`config.mk`:
```
export PLATFORM = ihp-sg13g2
export DESIGN_NAME = xibus_master_seq
export DESIGN_NICKNAME = d
export VERILOG_FILES = /design/src/rtl/xibus_pkg.sv /design/src/rtl/xibus_timeout_cnt.sv /design/src/rtl/xibus_master_seq.sv
export SDC_FILE = /design/constraint.sdc
export NUM_CORES = 1
export LEC_CHECK = 0
export BUFFER_PORTS_ARGS = -buffer_cell sg13g2_buf_2
export CAP_MARGIN = 20
export CORE_ASPECT_RATIO = 1.5
export CORE_MARGIN = 24
export CORE_UTILIZATION = 50
export DETAILED_ROUTE_END_ITERATION = 10
export GPL_TIMING_DRIVEN = 1
export PLACE_DENSITY = 0.82
export SYNTH_ARGS = -nofsm -noshare
export SYNTH_HDL_FRONTEND = slang
export SYNTH_SLANG_ARGS = --single-unit
export TNS_END_PERCENT = 1
```
`constraint.sdc`:
```
create_clock -name clk -period 1.4 [get_ports clk]
set_input_delay 0.21 -clock clk [delete_from_list [all_inputs] [get_ports clk]]
set_output_delay 0.21 -clock clk [all_outputs]
set_load 0.02 [all_outputs]
```
`src/rtl/xibus_pkg.sv`:
```
// +---------------------------------------------------------------------------+
// | xibus_pkg : shared types and constants for the XiBus master sequencer      |
// | Rev 1.0                                                                    |
// +---------------------------------------------------------------------------+
`default_nettype none

package xibus_pkg;

  typedef enum logic [2:0] {
    IDLE  = 3'd0,
    SETUP = 3'd1,
    ADDR  = 3'd2,
    DATA  = 3'd3,
    RESP  = 3'd4
  } state_t;

  typedef enum logic [1:0] {
    RSP_OK          = 2'd0,
    RSP_ERR_STROBE  = 2'd1,
    RSP_ERR_TIMEOUT = 2'd2
  } resp_t;

  localparam logic [3:0]  WR_READ      = 4'b0000;
  localparam int unsigned ADDR_CYC_DEF = 1;
  localparam int unsigned TIMEOUT_DEF  = 64;

endpackage

`default_nettype wire

```
`src/rtl/xibus_timeout_cnt.sv`:
```
// +---------------------------------------------------------------------------+
// | xibus_timeout_cnt : clear/enable up-counter with terminal-count compare    |
// | Rev 1.0                                                                    |
// +---------------------------------------------------------------------------+
`default_nettype none

module xibus_timeout_cnt #(
  parameter int unsigned W = 16
) (
  input  logic         clk,
  input  logic         rst_n,
  input  logic         clr,
  input  logic         en,
  input  logic [W-1:0] term,
  output logic         tc
);

  logic [W-1:0] cnt;

  always_ff @(posedge clk or negedge rst_n) begin
    if (!rst_n)
      cnt <= '0;
    else if (clr)
      cnt <= '0;
    else if (en)
      cnt <= cnt + W'(1);
  end

  assign tc = (cnt == term);

endmodule

`default_nettype wire

```
`src/rtl/xibus_master_seq.sv`:
```
// +---------------------------------------------------------------------------+
// | xibus_master_seq : XiBus bus-cycle controller (AS#/DS#, RDY#, timeout)     |
// | Rev 1.0                                                                    |
// +---------------------------------------------------------------------------+
`default_nettype none

module xibus_master_seq
  import xibus_pkg::*;
#(
  parameter int unsigned ADDR_CYC = ADDR_CYC_DEF,
  parameter int unsigned TIMEOUT  = TIMEOUT_DEF,
  parameter int unsigned TO_W     = 16
) (
  input  logic        clk,
  input  logic        rst_n,
  input  logic        cpu_req,
  input  logic [3:0]  cpu_write,
  input  logic [31:0] cpu_addr,
  input  logic [31:0] cpu_wdata,
  output logic        cpu_ack_o,
  output logic        cpu_err_o,
  output logic [31:0] cpu_rdata_o,
  output logic        enc_adrcy_o,
  output logic [3:0]  enc_write_o,
  output logic [31:0] enc_addr_o,
  output logic [31:0] enc_wdata_o,
  input  logic        enc_error_i,
  output logic        as_n_o,
  output logic        ds_n_o,
  output logic        ad_oe_o,
  input  logic [31:0] ad_i,
  input  logic        rdy_n_i
);

  localparam logic [TO_W-1:0] TO_TERM = TO_W'(TIMEOUT - 1);
  localparam logic [3:0]      AC_TERM = 4'(ADDR_CYC - 1);

  state_t state;
  state_t state_nxt;
  resp_t  resp;
  logic   addr_done;
  logic   to_hit;
  logic   is_read;

  assign is_read = (enc_write_o == WR_READ);

  xibus_timeout_cnt #(.W(4)) u_addr_cnt (
    .clk   (clk),
    .rst_n (rst_n),
    .clr   (state != ADDR),
    .en    (state == ADDR),
    .term  (AC_TERM),
    .tc    (addr_done)
  );

  // Counts only stalled DATA cycles; the count shown in DATA cycle k is k-1.
  xibus_timeout_cnt #(.W(TO_W)) u_to_cnt (
    .clk   (clk),
    .rst_n (rst_n),
    .clr   (state != DATA),
    .en    ((state == DATA) && rdy_n_i),
    .term  (TO_TERM),
    .tc    (to_hit)
  );

  always_ff @(posedge clk or negedge rst_n) begin
    if (!rst_n)
      state <= IDLE;
    else
      state <= state_nxt;
  end

  always_comb begin
    state_nxt = state;
    unique case (state)
      IDLE:    if (cpu_req) state_nxt = SETUP;
      SETUP:   state_nxt = enc_error_i ? RESP : ADDR;
      ADDR:    if (addr_done) state_nxt = DATA;
      DATA:    if (!rdy_n_i || to_hit) state_nxt = RESP;
      RESP:    state_nxt = IDLE;
      default: state_nxt = IDLE;
    endcase
  end

  always_ff @(posedge clk or negedge rst_n) begin
    if (!rst_n) begin
      enc_write_o <= '0;
      enc_addr_o  <= '0;
      enc_wdata_o <= '0;
      cpu_rdata_o <= '0;
      resp        <= RSP_OK;
    end else begin
      if (state == IDLE && cpu_req) begin
        enc_write_o <= cpu_write;
        enc_addr_o  <= cpu_addr;
        enc_wdata_o <= cpu_wdata;
      end
      if (state == SETUP)
        resp <= enc_error_i ? RSP_ERR_STROBE : RSP_OK;
      if (state == DATA) begin
        // RDY# takes priority over a simultaneous timeout.
        if (!rdy_n_i) begin
          resp <= RSP_OK;
          if (is_read)
            cpu_rdata_o <= ad_i;
        end else if (to_hit) begin
          resp <= RSP_ERR_TIMEOUT;
        end
      end
    end
  end

  always_comb begin
    as_n_o      = 1'b1;
    ds_n_o      = 1'b1;
    ad_oe_o     = 1'b0;
    enc_adrcy_o = 1'b0;
    cpu_ack_o   = 1'b0;
    cpu_err_o   = 1'b0;
    unique case (state)
      SETUP: begin
        enc_adrcy_o = 1'b1;
        ad_oe_o     = 1'b1;
      end
      ADDR: begin
        enc_adrcy_o = 1'b1;
        ad_oe_o     = 1'b1;
        as_n_o      = 1'b0;
      end
      DATA: begin
        ds_n_o  = 1'b0;
        ad_oe_o = !is_read;
      end
      RESP: begin
        cpu_ack_o = (resp == RSP_OK);
        cpu_err_o = (resp != RSP_OK);
      end
      default: ;
    endcase
  end

endmodule

`default_nettype wire

```
`ihp-sg13g2_excerpts/config.mk`:
```
# From ihp-sg13g2/config.mk (excerpt)
# The design's config.mk overrides what is set with ?=.
export DONT_USE_CELLS += \
sg13g2_lgcp_1 \
sg13g2_sighold \
sg13g2_slgcp_1 \
sg13g2_dfrbp_2
export IO_PLACER_V ?= Metal2
export IO_PLACER_H ?= Metal3
export CORE_MARGIN ?= 17.5
export PLACE_DENSITY ?= 0.65
export MIN_ROUTING_LAYER    ?= Metal2
export MAX_ROUTING_LAYER    ?= Metal5
```
`ihp-sg13g2_excerpts/tech.lef`:
```
# From ihp-sg13g2/lef/sg13g2_tech.lef (excerpt)
LAYER Metal2
  TYPE ROUTING ;
  DIRECTION VERTICAL ;
  PITCH 0.48 ;
  WIDTH 0.20 ;
END Metal2
LAYER Metal3
  TYPE ROUTING ;
  DIRECTION HORIZONTAL ;
  PITCH 0.42 ;
  WIDTH 0.20 ;
END Metal3
LAYER Metal4
  TYPE ROUTING ;
  DIRECTION VERTICAL ;
  PITCH 0.48 ;
  WIDTH 0.20 ;
END Metal4
LAYER Metal5
  TYPE ROUTING ;
  DIRECTION HORIZONTAL ;
  PITCH 0.42 ;
  WIDTH 0.20 ;
END Metal5
# From ihp-sg13g2/lef/sg13g2_stdcell.lef (excerpt)
SITE CoreSite
  CLASS CORE ;
  SIZE 0.48 BY 3.78 ;
END CoreSite
```
`ihp-sg13g2_excerpts/setRC.tcl`:
```
# From ihp-sg13g2/setRC.tcl (excerpt)
# kohm/um and pF/um, for estimates until the routed wires are extracted.
set_layer_rc -layer Metal2 -resistance 2.53519E-03 -capacitance 1.69121E-04
set_layer_rc -layer Metal3 -resistance 1.54329E-03 -capacitance 1.82832E-04
set_layer_rc -layer Metal4 -resistance 6.31424E-04 -capacitance 1.66454E-04
set_layer_rc -layer Metal5 -resistance 6.84051E-04 -capacitance 8.57431E-05
set_wire_rc -signal -resistance 2.07259E-03 -capacitance 1.73072E-04
set_wire_rc -clock -resistance 2.48603E-03 -capacitance 1.44812E-04
```
`ihp-sg13g2_excerpts/cells.lib`:
```
/* Excerpt of the cell library that the flow read, with its values unchanged. Cells: for some kinds
   of gate, the type with the most total area after synthesis of run 1. Some cells of the worst
   setup path after synthesis of run 1 are included. Some of that path's arcs have their delay
   table, with only the index points near the path's slews and loads. Where several tables fit an
   arc's edges, the slowest sets its delay; tables that set no delay on this path are left out.
   Further tables are examples, with their first few index points only. Other cells, attributes and
   tables are omitted. */
/* ihp-sg13g2/lib/sg13g2_stdcell_typ_1p20V_25C.lib */
library (sg13g2_stdcell_typ_1p20V_25C) {
  delay_model : table_lookup;
  capacitive_load_unit (1,pf);
  leakage_power_unit : "1pW";
  time_unit : "1ns";
  voltage_unit : "1V";
  input_threshold_pct_fall : 50;
  input_threshold_pct_rise : 50;
  nom_temperature : 25;
  nom_voltage : 1.2;
  output_threshold_pct_fall : 50;
  output_threshold_pct_rise : 50;
  slew_lower_threshold_pct_fall : 20;
  slew_lower_threshold_pct_rise : 20;
  slew_upper_threshold_pct_fall : 80;
  slew_upper_threshold_pct_rise : 80;
  operating_conditions (sg13g2_stdcell_typ_1p20V_25C) {
    process : 1;
    temperature : 25;
    voltage : 1.2;
  }
  power_lut_template (POWER_7x7ds1) {
    variable_1 : input_transition_time;
    variable_2 : total_output_net_capacitance;
  }
  lu_table_template (TIMING_DELAY_7x7ds1) {
    variable_1 : input_net_transition;
    variable_2 : total_output_net_capacitance;
  }
  power_lut_template (passive_POWER_7x1ds1) {
    variable_1 : input_transition_time;
  }
  cell (sg13g2_buf_8) {
    area : 23.5872;
    pin (X) {
      direction : "output";
      function : "A";
      timing () {
        related_pin : "A";
        timing_sense : positive_unate;
        timing_type : combinational;
        cell_rise (TIMING_DELAY_7x7ds1) {
          index_1 ("0.0186, 0.0966, 0.174");
          index_2 ("0.001, 0.1872, 0.312");
          values ( \
            "0.0558704, 0.128711, 0.172578", \
            "0.0936785, 0.167695, 0.211413", \
            "0.118276, 0.194256, 0.23788" \
          );
        }
      }
    }
    pin (A) {
      direction : "input";
      capacitance : 0.00856578;
    }
  }
  cell (sg13g2_dfrbpq_1) {
    area : 48.9888;
    cell_leakage_power : 510.516;
    pin (Q) {
      direction : "output";
      function : "IQ";
      timing () {
        related_pin : "CLK";
        timing_sense : non_unate;
        timing_type : rising_edge;
        cell_rise (TIMING_DELAY_7x7ds1) {
          index_1 ("0.0186, 0.0966");
          index_2 ("0.001, 0.0234");
          values ( \
            "0.156312, 0.221556", \
            "0.193883, 0.259702" \
          );
        }
      }
    }
    pin (CLK) {
      direction : "input";
      capacitance : 0.00276968;
      internal_power () {
        rise_power (passive_POWER_7x1ds1) {
          index_1 ("0.0186, 0.0966");
          values ( \
            "0.0110468, 0.0106605" \
          );
        }
      }
    }
    pin (D) {
      direction : "input";
      capacitance : 0.00141962;
    }
    pin (RESET_B) {
      direction : "input";
      capacitance : 0.00508666;
    }
    ff (IQ,IQN) {
      clear : "RESET_B'";
      clocked_on : "CLK";
      next_state : "D";
    }
  }
  cell (sg13g2_mux2_1) {
    area : 18.144;
    cell_leakage_power : 246.339;
    pin (X) {
      direction : "output";
      function : "(!S*A0)+(S*A1)";
      timing () {
        related_pin : "S";
        timing_sense : negative_unate;
        timing_type : combinational;
        when : "(A0 * !A1)";
        cell_fall (TIMING_DELAY_7x7ds1) {
          index_1 ("0.0186, 0.0966");
          index_2 ("0.001, 0.0234, 0.039");
          values ( \
            "0.138607, 0.204684, 0.240811", \
            "0.171992, 0.237997, 0.274246" \
          );
        }
      }
      internal_power () {
        related_pin : "S";
        rise_power (POWER_7x7ds1) {
          index_1 ("0.0186, 0.0966, 0.174");
          index_2 ("0.001, 0.0234, 0.039");
          values ( \
            "0.00907677, 0.00945737, 0.00948487", \
            "0.00898543, 0.00934673, 0.00940513", \
            "0.00895423, 0.00924473, 0.00930633" \
          );
        }
      }
    }
    pin (A0) {
      direction : "input";
      capacitance : 0.00278055;
    }
    pin (A1) {
      direction : "input";
      capacitance : 0.00288461;
    }
    pin (S) {
      direction : "input";
      capacitance : 0.00505031;
    }
  }
  cell (sg13g2_nand2_2) {
    area : 10.8864;
    pin (Y) {
      direction : "output";
      function : "!(A*B)";
      timing () {
        related_pin : "B";
        timing_sense : negative_unate;
        timing_type : combinational;
        cell_fall (TIMING_DELAY_7x7ds1) {
          index_1 ("0.0186, 0.0966, 0.174");
          index_2 ("0.001, 0.0468, 0.078");
          values ( \
            "0.0335398, 0.133185, 0.199677", \
            "0.0573555, 0.170153, 0.237361", \
            "0.0707263, 0.201703, 0.271956" \
          );
        }
      }
    }
    pin (A) {
      direction : "input";
      capacitance : 0.00559162;
    }
    pin (B) {
      direction : "input";
      capacitance : 0.00571313;
    }
  }
  cell (sg13g2_nor2_1) {
    area : 7.2576;
    cell_leakage_power : 82.9235;
    pin (Y) {
      direction : "output";
      function : "!(A+B)";
    }
    pin (A) {
      direction : "input";
      capacitance : 0.00304068;
    }
    pin (B) {
      direction : "input";
      capacitance : 0.00291906;
    }
  }
  cell (sg13g2_nor2_2) {
    area : 10.8864;
    pin (Y) {
      direction : "output";
      function : "!(A+B)";
      timing () {
        related_pin : "A";
        timing_sense : negative_unate;
        timing_type : combinational;
        cell_rise (TIMING_DELAY_7x7ds1) {
          index_1 ("0.0966, 0.174");
          index_2 ("0.0234, 0.039, 0.0648");
          values ( \
            "0.136898, 0.183051, 0.258155", \
            "0.16073, 0.209575, 0.286174" \
          );
        }
      }
    }
    pin (A) {
      direction : "input";
      capacitance : 0.00580332;
    }
    pin (B) {
      direction : "input";
      capacitance : 0.00560432;
    }
  }
  cell (sg13g2_nor2b_2) {
    area : 12.7008;
    pin (Y) {
      direction : "output";
      function : "!(A+!B_N)";
      timing () {
        related_pin : "B_N";
        timing_sense : positive_unate;
        timing_type : combinational;
        cell_rise (TIMING_DELAY_7x7ds1) {
          index_1 ("0.0186, 0.0966, 0.174");
          index_2 ("0.001, 0.0468");
          values ( \
            "0.0785573, 0.213982", \
            "0.116584, 0.252127", \
            "0.14183, 0.278166" \
          );
        }
      }
    }
    pin (A) {
      direction : "input";
      capacitance : 0.00567165;
    }
    pin (B_N) {
      direction : "input";
      capacitance : 0.00268047;
    }
  }
  cell (sg13g2_xor2_1) {
    area : 14.5152;
    cell_leakage_power : 184.817;
    pin (X) {
      direction : "output";
      function : "(A^B)";
    }
    pin (A) {
      direction : "input";
      capacitance : 0.00574527;
    }
    pin (B) {
      direction : "input";
      capacitance : 0.00513561;
    }
  }
}
```
# Word level (Yosys, flattened, before mapping)
# Cells that the tools add are included.
# totals
output_inout_bits,106
regBits,125
inputBits,105
elab_cells,56
# classes
reduce_logical,15
n_mux,20
n_bitwise,1
n_eq_ne,10
n_addsub,2
# op_table
op,count
16-bit 2-to-1 mux,2
16-bit by 1-bit adder with 16-bit output (second input constant),1
16-bit by 6-bit == test with 1-bit output (second input constant),1
3-bit 2-to-1 mux,4
3-bit case mux with 4 select lines,1
4-bit logical NOT,2
2-bit 2-to-1 mux,4
4-bit 2-to-1 mux,2
3-bit by 2-bit == test with 1-bit output (second input constant),2
1-bit 2-to-1 mux,6
2-bit inequality test (second input constant),3
3-bit by 2-bit inequality test with 1-bit output (second input constant),2
3-bit AND reduction,2
2-bit nonzero test,3
4-bit by 1-bit adder with 4-bit output (second input constant),1
3-bit by 1-bit == test with 1-bit output (second input constant),1
3-bit == test (second input constant),1
3-bit logical NOT,1
1-bit logical AND,2
1-bit logical NOT,2
2-bit logical NOT,1
1-bit case mux with 2 select lines,1
2-bit OR reduction,1
1-bit logical OR,1
1-bit NOT,1

# Longest topological paths before layout
# Gate-level depths: netlist of run 1.
# logic_depth
depth_word,5
mapped_depth,6
depth_no_buf,4

# By module
# Synthesis of run 1 repeated with hierarchy kept, for this count alone.
# hier_totals
hier_cells,378
area_unflattened_um2,9719.7
# by_module_without_submodules
module,n_inst,cells_each,seq_area_each_um2,area_each_um2
xibus_master_seq,1,258,5143.8,7618.7
xibus_timeout_cnt at u_to_cnt,1,100,783.8,1721.9
xibus_timeout_cnt at u_addr_cnt,1,20,196.0,379.2

# Worst setup path after synthesis of run 1
# No wires, ideal clock.
# synth_path
path_kind,register -> register
from,reg state[0]
to,reg cpu_rdata_o[10]
slack_ns,0.276
setup_ns,0.122
n_path_buf,2
stages_incl_launch_ff,7
t_required_ns,1.278
arrival_ns,1.002
period_less_slack_ns,1.124
path_cell_list,dfrbpq_1 -> buf_8 -> nor2b_2 -> nand2_2 -> nor2_2 -> buf_8 -> mux2_1
# synth_between
elab_chain_cells,2
# synth_lines
element,line_no,rtl
"start, declared",xibus_master_seq.sv:38,state_t state;
"start signal, assigned",xibus_master_seq.sv:70,state <= state_nxt;
3-bit by 2-bit == test with 1-bit output,xibus_master_seq.sv:100,if (state == DATA) begin
3-bit AND reduction (no line),n/a,
"end signal, assigned",xibus_master_seq.sv:105,cpu_rdata_o <= ad_i;
"end, declared",xibus_master_seq.sv:22,"output logic [31:0] cpu_rdata_o,"
# Every way passes these cells.
# A chain may end at the register's enable or synchronous reset.

# Final worst setup path of run 1
# layout_path
from,reg state[0]
to,out ad_oe_o
# layout_between
elab_chain_cells,3
elab_cells_between_ends,5
classes_between,3 x eq/ne; 1 x mux; 1 x reduce/logical
# layout_lines
element,line_no,rtl
3-bit by 1-bit == test with 1-bit output or 3-bit by 2-bit == test with 1-bit output (tied branches),xibus_master_seq.sv:120,unique case (state)
2-bit OR reduction (no line),n/a,
1-bit case mux with 2 select lines (*),xibus_master_seq.sv:120,
"end, declared",xibus_master_seq.sv:30,"output logic ad_oe_o,"
# Every way passes the cells marked *; elsewhere a longest branch is shown, timed or not.

# Use of the excerpt's cells after synthesis of run 1
# synth_cell_usage
cell_type,count,area_um2
dfrbpq_1,125,6123.6
mux2_1,100,1814.4
nor2_1,21,152.4
xor2_1,9,130.6
buf_8,4,94.3
nor2b_2,1,12.7
nand2_2,1,10.9
nor2_2,1,10.9
types not in the excerpt (20),86,829.1
total,348,9179.0

# Worst setup path after synthesis of run 1, arc by arc
# No wires, ideal clock.
# synth_launch
path_kind,register -> register
launch_clk_at_ns,0.0000
# synth_arcs
cell_type,arc,edges,input_transition_ns,load_cap_pF,arc_delay_ns,t_out_ns
dfrbpq_1,CLK to Q,rise to rise,0.0000,0.0087,0.1698,0.1698
buf_8,A to X,rise to rise,0.0467,0.0276,0.0800,0.2497
nor2b_2,B_N to Y,rise to rise,0.0284,0.0215,0.1439,0.3936
nand2_2,B to Y,rise to fall,0.1101,0.0313,0.1365,0.5301
nor2_2,A to Y,fall to rise,0.1218,0.0363,0.1836,0.7137
buf_8,A to X,rise to rise,0.1698,0.0510,0.1373,0.8510
mux2_1,S to X,rise to fall,0.0447,0.0014,0.1510,1.0021
# synth_path_end
arrival_ns,1.0021
t_required_ns,1.2779
slack_ns,0.2759

==> results of run 1 <==
-- area by class of cell --
type / count / area share, %
Clock buffer: 49 / 11.66
Clock inverter: 3 / 0.1266
Inverter: 5 / 0.2110
Multi-Input combinational cell: 203 / 22.11
Sequential cell: 125 / 47.49
Timing Repair Buffer: 265 / 18.40
-- synthesized netlist by cell type --
master | number | area, sq um
sg13g2_nor4_1 | 4 | 43.55
sg13g2_or4_1 | 1 | 14.52
sg13g2_nand2_1 | 9 | 65.32
sg13g2_or2_1 | 1 | 9.072
sg13g2_xnor2_1 | 6 | 87.09
sg13g2_buf_1 | 8 | 58.06
sg13g2_mux2_1 | 100 | 1814
sg13g2_nand3_1 | 6 | 54.43
sg13g2_buf_2 | 3 | 27.22
sg13g2_nand4_1 | 5 | 54.43
sg13g2_dfrbpq_1 | 125 | 6124
sg13g2_inv_1 | 5 | 27.22
sg13g2_nand2b_1 | 1 | 9.072
sg13g2_a21o_1 | 2 | 25.40
sg13g2_nor2b_2 | 1 | 12.70
sg13g2_nor2_1 | 21 | 152.4
sg13g2_and4_1 | 3 | 43.55
sg13g2_a21oi_1 | 8 | 72.58
sg13g2_and2_1 | 2 | 18.14
sg13g2_nand2_2 | 1 | 10.89
sg13g2_nor2b_1 | 4 | 36.29
sg13g2_xor2_1 | 9 | 130.6
sg13g2_a22oi_1 | 1 | 10.85
sg13g2_nor3_1 | 2 | 18.14
sg13g2_o21ai_1 | 10 | 90.72
sg13g2_buf_8 | 4 | 94.35
sg13g2_nor2_2 | 1 | 10.89
sg13g2_or3_1 | 5 | 63.50
-- kinds of logic (layout without fill, tap and decap cells) --
kind of cell    Yosys count  after routing
flops                   125            125
mux                     100            100
simple gates             67             67
compound gates           21             21
buf+inv                  20            322
xor+xnor                 15             15
-- report_power, final --
part,switching [mW],total (mW),internal [mW]
logic,2.01,3.90,1.89
clock network,1.31,4.70,3.38
registers,0.512,7.31,6.80
-- per-layer routing --
| layer | up-vias | track usage, % |
|---|---|---|
| Metal1 | 1943 | - |
| Metal2 | 1793 | 23.53 |
| Metal4 | 0 | 0 |
| Metal5 | - | 0 |
| Metal3 | 71 | 12.71 |
-- metrics by stage --
step                      instance area (sq um)  setup WS [ns]  cells  total power [mW]  util [%]
after detailed placement                  11320         0.1476    593             11.17     63.06
final                                     12900         0.1149    650             15.91     71.88
after CTS                                 12840       0.004673    645             15.92     71.57
after global routing                      12900        0.02404    650             16.49     71.88
after floorplan                            9179         0.2759    348             9.384         -
after global placement                    11320         0.1715    593             11.06     63.06
-- path summary, 6_finish.rpt --
kind,startpoint,end,slack [ns],cells past startpoint
min in group asynchronous,rst_n,u_addr_cnt.cnt[1]$_DFF_PN0_,0.25,2
worst max register to register,enc_write_o[2]$_DFFE_PN0P_,cpu_rdata_o[10]$_DFFE_PN0P_,0.14,5
worst min-delay path,cpu_wdata[13],enc_wdata_o[13]$_DFFE_PN0P_,0.04,2
max in group asynchronous,rst_n,enc_addr_o[21]$_DFFE_PN0P_,0.75,3
worst max-delay path,state[0]$_DFFE_PN0P_,ad_oe_o,0.11,5
worst min register to register,resp[1]$_DFF_PN0_,resp[1]$_DFF_PN0_,0.31,2
-- repair_timing --
item,in CTS,in global routing
gates resized for setup,2,4
gates cloned,0,0
setup endpoints to repair,2,3
pin swaps,0,1
setup buffers,0,5
-- registers in the layout (all words and copies together), names as in the netlist --
name,count
state,3
enc_addr_o,32
u_addr_cnt.cnt,4
enc_write_o,4
enc_wdata_o,32
u_to_cnt.cnt,16
resp,2
cpu_rdata_o,32
==> impl_metrics.toml, run 1 <==
[floorplan]
num_rows = 43
pin_count = 211
tap_cells = 0
start_util_pct = 51.15
dieArea_sq_um = 33940
floorplan.die.width_microns = 158.6
placeableCoreArea_sq_um = 17940
fp.dieH_microns = 213.9

[setup_path]
critical_path.max_stage_delay_ns = 0.18
end_kind = "output port"
timing_worst_setup_path_type = "register to output port"
timing.critical_path.from_type = "register"
worstPathBufferInverterCount = 1
family_with_the_most_delay_on_the_worst_path = "simple AND/OR/NAND/NOR gates"
critical_path_peak_fanout = 5
worst_path_required_ns = 1.19
slowest_stage = "sg13g2_dfrbpq_1"
critical_path_data_arrival_time_ns = 1.08
crit_path_cell_trace = "nor2b_2, nand2_2, nor2_1, or2_1, buf_2"

[timing]
grt_setup_unrepaired = "no"
finClkSkew_ns = 0.004772
hold_viol_final = 0
hold_slack_ns = 0.03870
tightest_slew_ns = 0.2541
finalMaxSlewViolations = 0
drv_fanout = 1
max_clock_freq_ghz = 0.7782
timing.final.crit_period_ns = 1.285
period_share_pct = 91.79
fin_tns_setup_ns = 0
setup_violations = 0
slew_headroom_pct = 89.87

[synthesis]
ys_seq_area_share_pct = 66.71
combinational_family_with_the_most_area_after_synthesis = "multiplexers"
yosysWarnings = 1
synth_xor_area_share_pct = 2.372
yosysUniqueCellTypes = 28
ys_seq_elements = 125
multiplexer_fraction_of_the_synthesized_cell_area_pct = 19.77
post_synth.cell_area_avg_sq_um = 26.38
synthSimpleGateAreaFrac_pct = 6.721
synth.net_count = 453
synthesis.area_sq_um = 9179
compound_cell_area_share_of_the_yosys_netlist_pct = 2.174
syn-instance-count = 348

[layout]
multi_input_area_sq_um = 2852
filler_cell_count = 739
drive_gt1_share_pct = 42.62
ant_cells = 0
final-seq-area_sq_um = 6125
final_nets = 754
final_cell_mix = "sg13g2_buf_2, sg13g2_dfrbpq_1, sg13g2_mux2_1"
commonest_non_fill_non_tap_cell_in_the_layout = "sg13g2_buf_2"
syn_to_final_growth_pct = 40.52

[clock_network]
clock_tree.buffer_depth = 3
cts_max_level = 5
cts.reportedPaths.clkPinSlew_ns = 0.02
clock_latency_reported_for_the_late_side_of_the_worst_skew_pair_ns = 0.36
clk_root_buffer_cell = "sg13g2_buf_8"
cts_made_buffers = 49
num_clock_sinks = 125
clock_tree_from_tritoncts = "built"
cts_hold_repair.buffers = 0

[detailed_routing]
top_layer = "Metal4"
drt_wl_total_microns = 22110
drc = 0
metal4_routed_wirelength_microns = 432
route.vias.total = 3807
metal2Wirelength_microns = 12570
detail_route.first_pass.iterations = 4
drt-vias-per-instance = 5.857
routed-wl-metal3_microns = 9108
antenna_violating_nets_post_route = 0
drt_first_iter_violations = 272
wl_per_cell_microns = 34.01

[power_and_ir_drop]
power.leakage_nw = 437.0
peakVddDrop_uv = 11790
power_density_relative_to_cell_area_nw_per_um2 = 1233

[run]
maximum_capacitance_violations = 0

[place]
port_buffers = 210
gp_congestion = 0.5848
detailedPlacementHpwl_microns = 17420

[grt]
sum_of_overflow_across_all_layers_after_global_routing = 0
grt_start_max_net_pins = 17
first_global_vias = 4073
grt_use_total_pct = 8.723
grt_pass1_wl_microns = 32380
number_of_antenna_violations_at_the_first_check_in_global_routing = 0

[status]
status = "complete, but fails checks"
failed_checks = "fanout limit"

[hold_path]
class_of_the_worst_hold_path = "input pin to register"
Note: power is estimated with default switching activity, not from simulation.
==> run 2, diff against run 1 <==
CORE_ASPECT_RATIO = default   (was 1.5)
==> run 2 against run 1 <==
  * The flow still finishes with violations (fanout limit)
  * Register-to-register slack hardly changed
  * Clock power down 41%
  * Clock skew is 0.0046 ns higher
  * Setup slack got worse by 0.034 ns
  * Largest cell class unchanged
  * Cell area rose by 8.2%
  * Critical endpoint unchanged
==> impl_metrics.toml, run 2 (synthesis gave the netlist of run 1 again) <==
[status]
failed_checks = "fanout limit"
status = "complete, but fails checks"

[grt]
sum_of_overflow_across_all_layers_after_global_routing = 0
metal2_layer_usage_reported_by_global_route_pct = 29.59
grt_start_max_net_pins = 17
grt_pass1_wl_microns = 38220
first_global_vias = 4640
number_of_antenna_violations_at_the_first_check_in_global_routing = 0
grt_use_total_pct = 10.40
grtUsagemetal3_pct = 13.72
globalRoute.busiestLayer = "Metal2"
grtUsagemetal4_pct = 0.1733

[clock_network]
cts.reportedPaths.clkPinSlew_ns = 0.04
clock_latency_reported_for_the_late_side_of_the_worst_skew_pair_ns = 0.42
clk_root_buffer_cell = "sg13g2_buf_4"
num_clock_sinks = 125
cts_max_level = 5
clock_tree.buffer_depth = 3
clock_tree_from_tritoncts = "built"
cts_made_buffers = 49

[setup_path]
worst_path_required_ns = 1.19
critical_path_peak_fanout = 7
timing.critical_path.from_type = "register"
critical_path_data_arrival_time_ns = 1.11
timing_worst_setup_path_type = "register to output port"
end_kind = "output port"
setup.reg_to_reg.worst_slack_ns = 0.13

[power_and_ir_drop]
power.leakage_nw = 405.6
total_power_mw = 14.35
peakVddDrop_uv = 7514
power_density_relative_to_cell_area_nw_per_um2 = 1028

[timing]
drv_fanout = 1
timing.final.crit_period_ns = 1.319
period_share_pct = 94.20
hold_viol_final = 0
finClkSkew_ns = 0.009366
setup_violations = 0
fin_tns_setup_ns = 0
tightest_slew_ns = 0.2471
slew_headroom_pct = 90.15
finalMaxSlewViolations = 0
max_clock_freq_ghz = 0.7583

[floorplan]
start_util_pct = 51.26
floorplan.die.width_microns = 183.5
placeableCoreArea_sq_um = 17910
fp.dieH_microns = 183.5
tap_cells = 0
pin_count = 211
dieArea_sq_um = 33670
num_rows = 35

[detailed_routing]
wl_per_cell_microns = 35.31
drc = 0
antenna_violating_nets_post_route = 0
drt_first_iter_violations = 246
route.vias.total = 4458
drt-vias-per-instance = 5.944
detail_route.first_pass.iterations = 4
drt_wl_total_microns = 26490

[layout]
ant_cells = 0
final_nets = 854
finalInstanceArea_sq_um = 13950
syn_to_final_growth_pct = 52.03
reg_top3 = "cpu_rdata_o (32), enc_addr_o (32), enc_wdata_o (32)"
filler_cell_count = 574
drive_gt1_share_pct = 37.60
commonest_non_fill_non_tap_cell_in_the_layout = "sg13g2_buf_2"
final_cell_mix = "sg13g2_buf_2, sg13g2_dfrbpq_1, sg13g2_dlygate4sd3_1"

[place]
port_buffers = 210
gp_congestion = 0.5965
post_dp_cell_area_sq_um = 11320
detailedPlacementHpwl_microns = 17330

[run]
maximum_capacitance_violations = 0

[hold_path]
class_of_the_worst_hold_path = "input pin to register"
-- run 2: cell count changes in the layout (fill, tap and decap cells not counted), moves of 3 or more --
cell,delta
sg13g2_buf_1,-3
sg13g2_buf_16,-16
sg13g2_buf_4,+30
sg13g2_buf_8,-14
sg13g2_dlygate4sd3_1,+102
-- run 2: stage by stage --
| step | utilization [%] | instances | hold WS, ns | worst slack, ns |
|---|---|---|---|---|
| finish | 77.92 | 750 | 0.03866 | 0.08123 |
| global route | 77.92 | 750 | 0.01055 | -0.01498 |
| CTS | 77.24 | 744 | 0.00004452 | 0.006254 |
| detailed placement | 63.20 | 591 | 0.2795 | 0.1419 |
| global placement | 63.20 | 591 | 0.2772 | 0.2045 |
| floorplan | - | 348 | 0.2634 | 0.2759 |
-- run 2: final timing paths --
kind                       depth (start not counted)                  from                          end
min                                                3               rdy_n_i  u_to_cnt.cnt[0]$_DFFE_PN0P_
min in group asynchronous                          2                 rst_n  enc_wdata_o[30]$_DFFE_PN0P_
max in group asynchronous                          4                 rst_n  cpu_rdata_o[26]$_DFFE_PN0P_
max                                                5  state[0]$_DFFE_PN0P_                      ad_oe_o
min reg2reg                                        1  state[2]$_DFFE_PN0P_         state[1]$_DFFE_PN0P_
max reg2reg                                        6  state[0]$_DFFE_PN0P_   enc_addr_o[11]$_DFFE_PN0P_
-- run 2: layer usage --
metal   wire length (microns)  part of all wire (%)
Metal4                   1059                   4.0
Metal3                   9934                    38
Metal5                      6                 0.023
Metal2                  15490                    58
-- run 2: final cells by class --
type	instances	area, sq um	share of cell area (%)
Clock buffer	49	856.4	6.137
Clock inverter	3	16.33	0.1170
Inverter	5	27.22	0.1950
Multi-Input combinational cell	203	2874	20.60
Sequential cell	125	6127	43.91
Timing Repair Buffer	365	4053	29.05
-- run 2: repair_timing --
item / CTS / global route
endpoints found under the hold margin: 100 / 2
gates resized for setup: 1 / 11
setup endpoints to repair: 2 / 5
pin swaps: 0 / 2
cloned: 0 / 0
setup buffers: 1 / 5
hold buffers: 100 / 2
-- run 2: worst max-delay path, cell delays in order (launching register included) --
cell	delay (ns)
sg13g2_dfrbpq_1	0.22
sg13g2_buf_8	0.10
sg13g2_xnor2_1	0.10
sg13g2_nor2_2	0.05
sg13g2_or2_1	0.11
sg13g2_buf_2	0.10
-- run 2: report_power, final --
part / switching (mW) / internal, mW / total (mW)
registers: 0.586 / 6.79 / 7.37
clock network: 1.09 / 1.70 / 2.79
logic: 2.16 / 2.03 / 4.19
total: 3.83 / 10.5 / 14.3
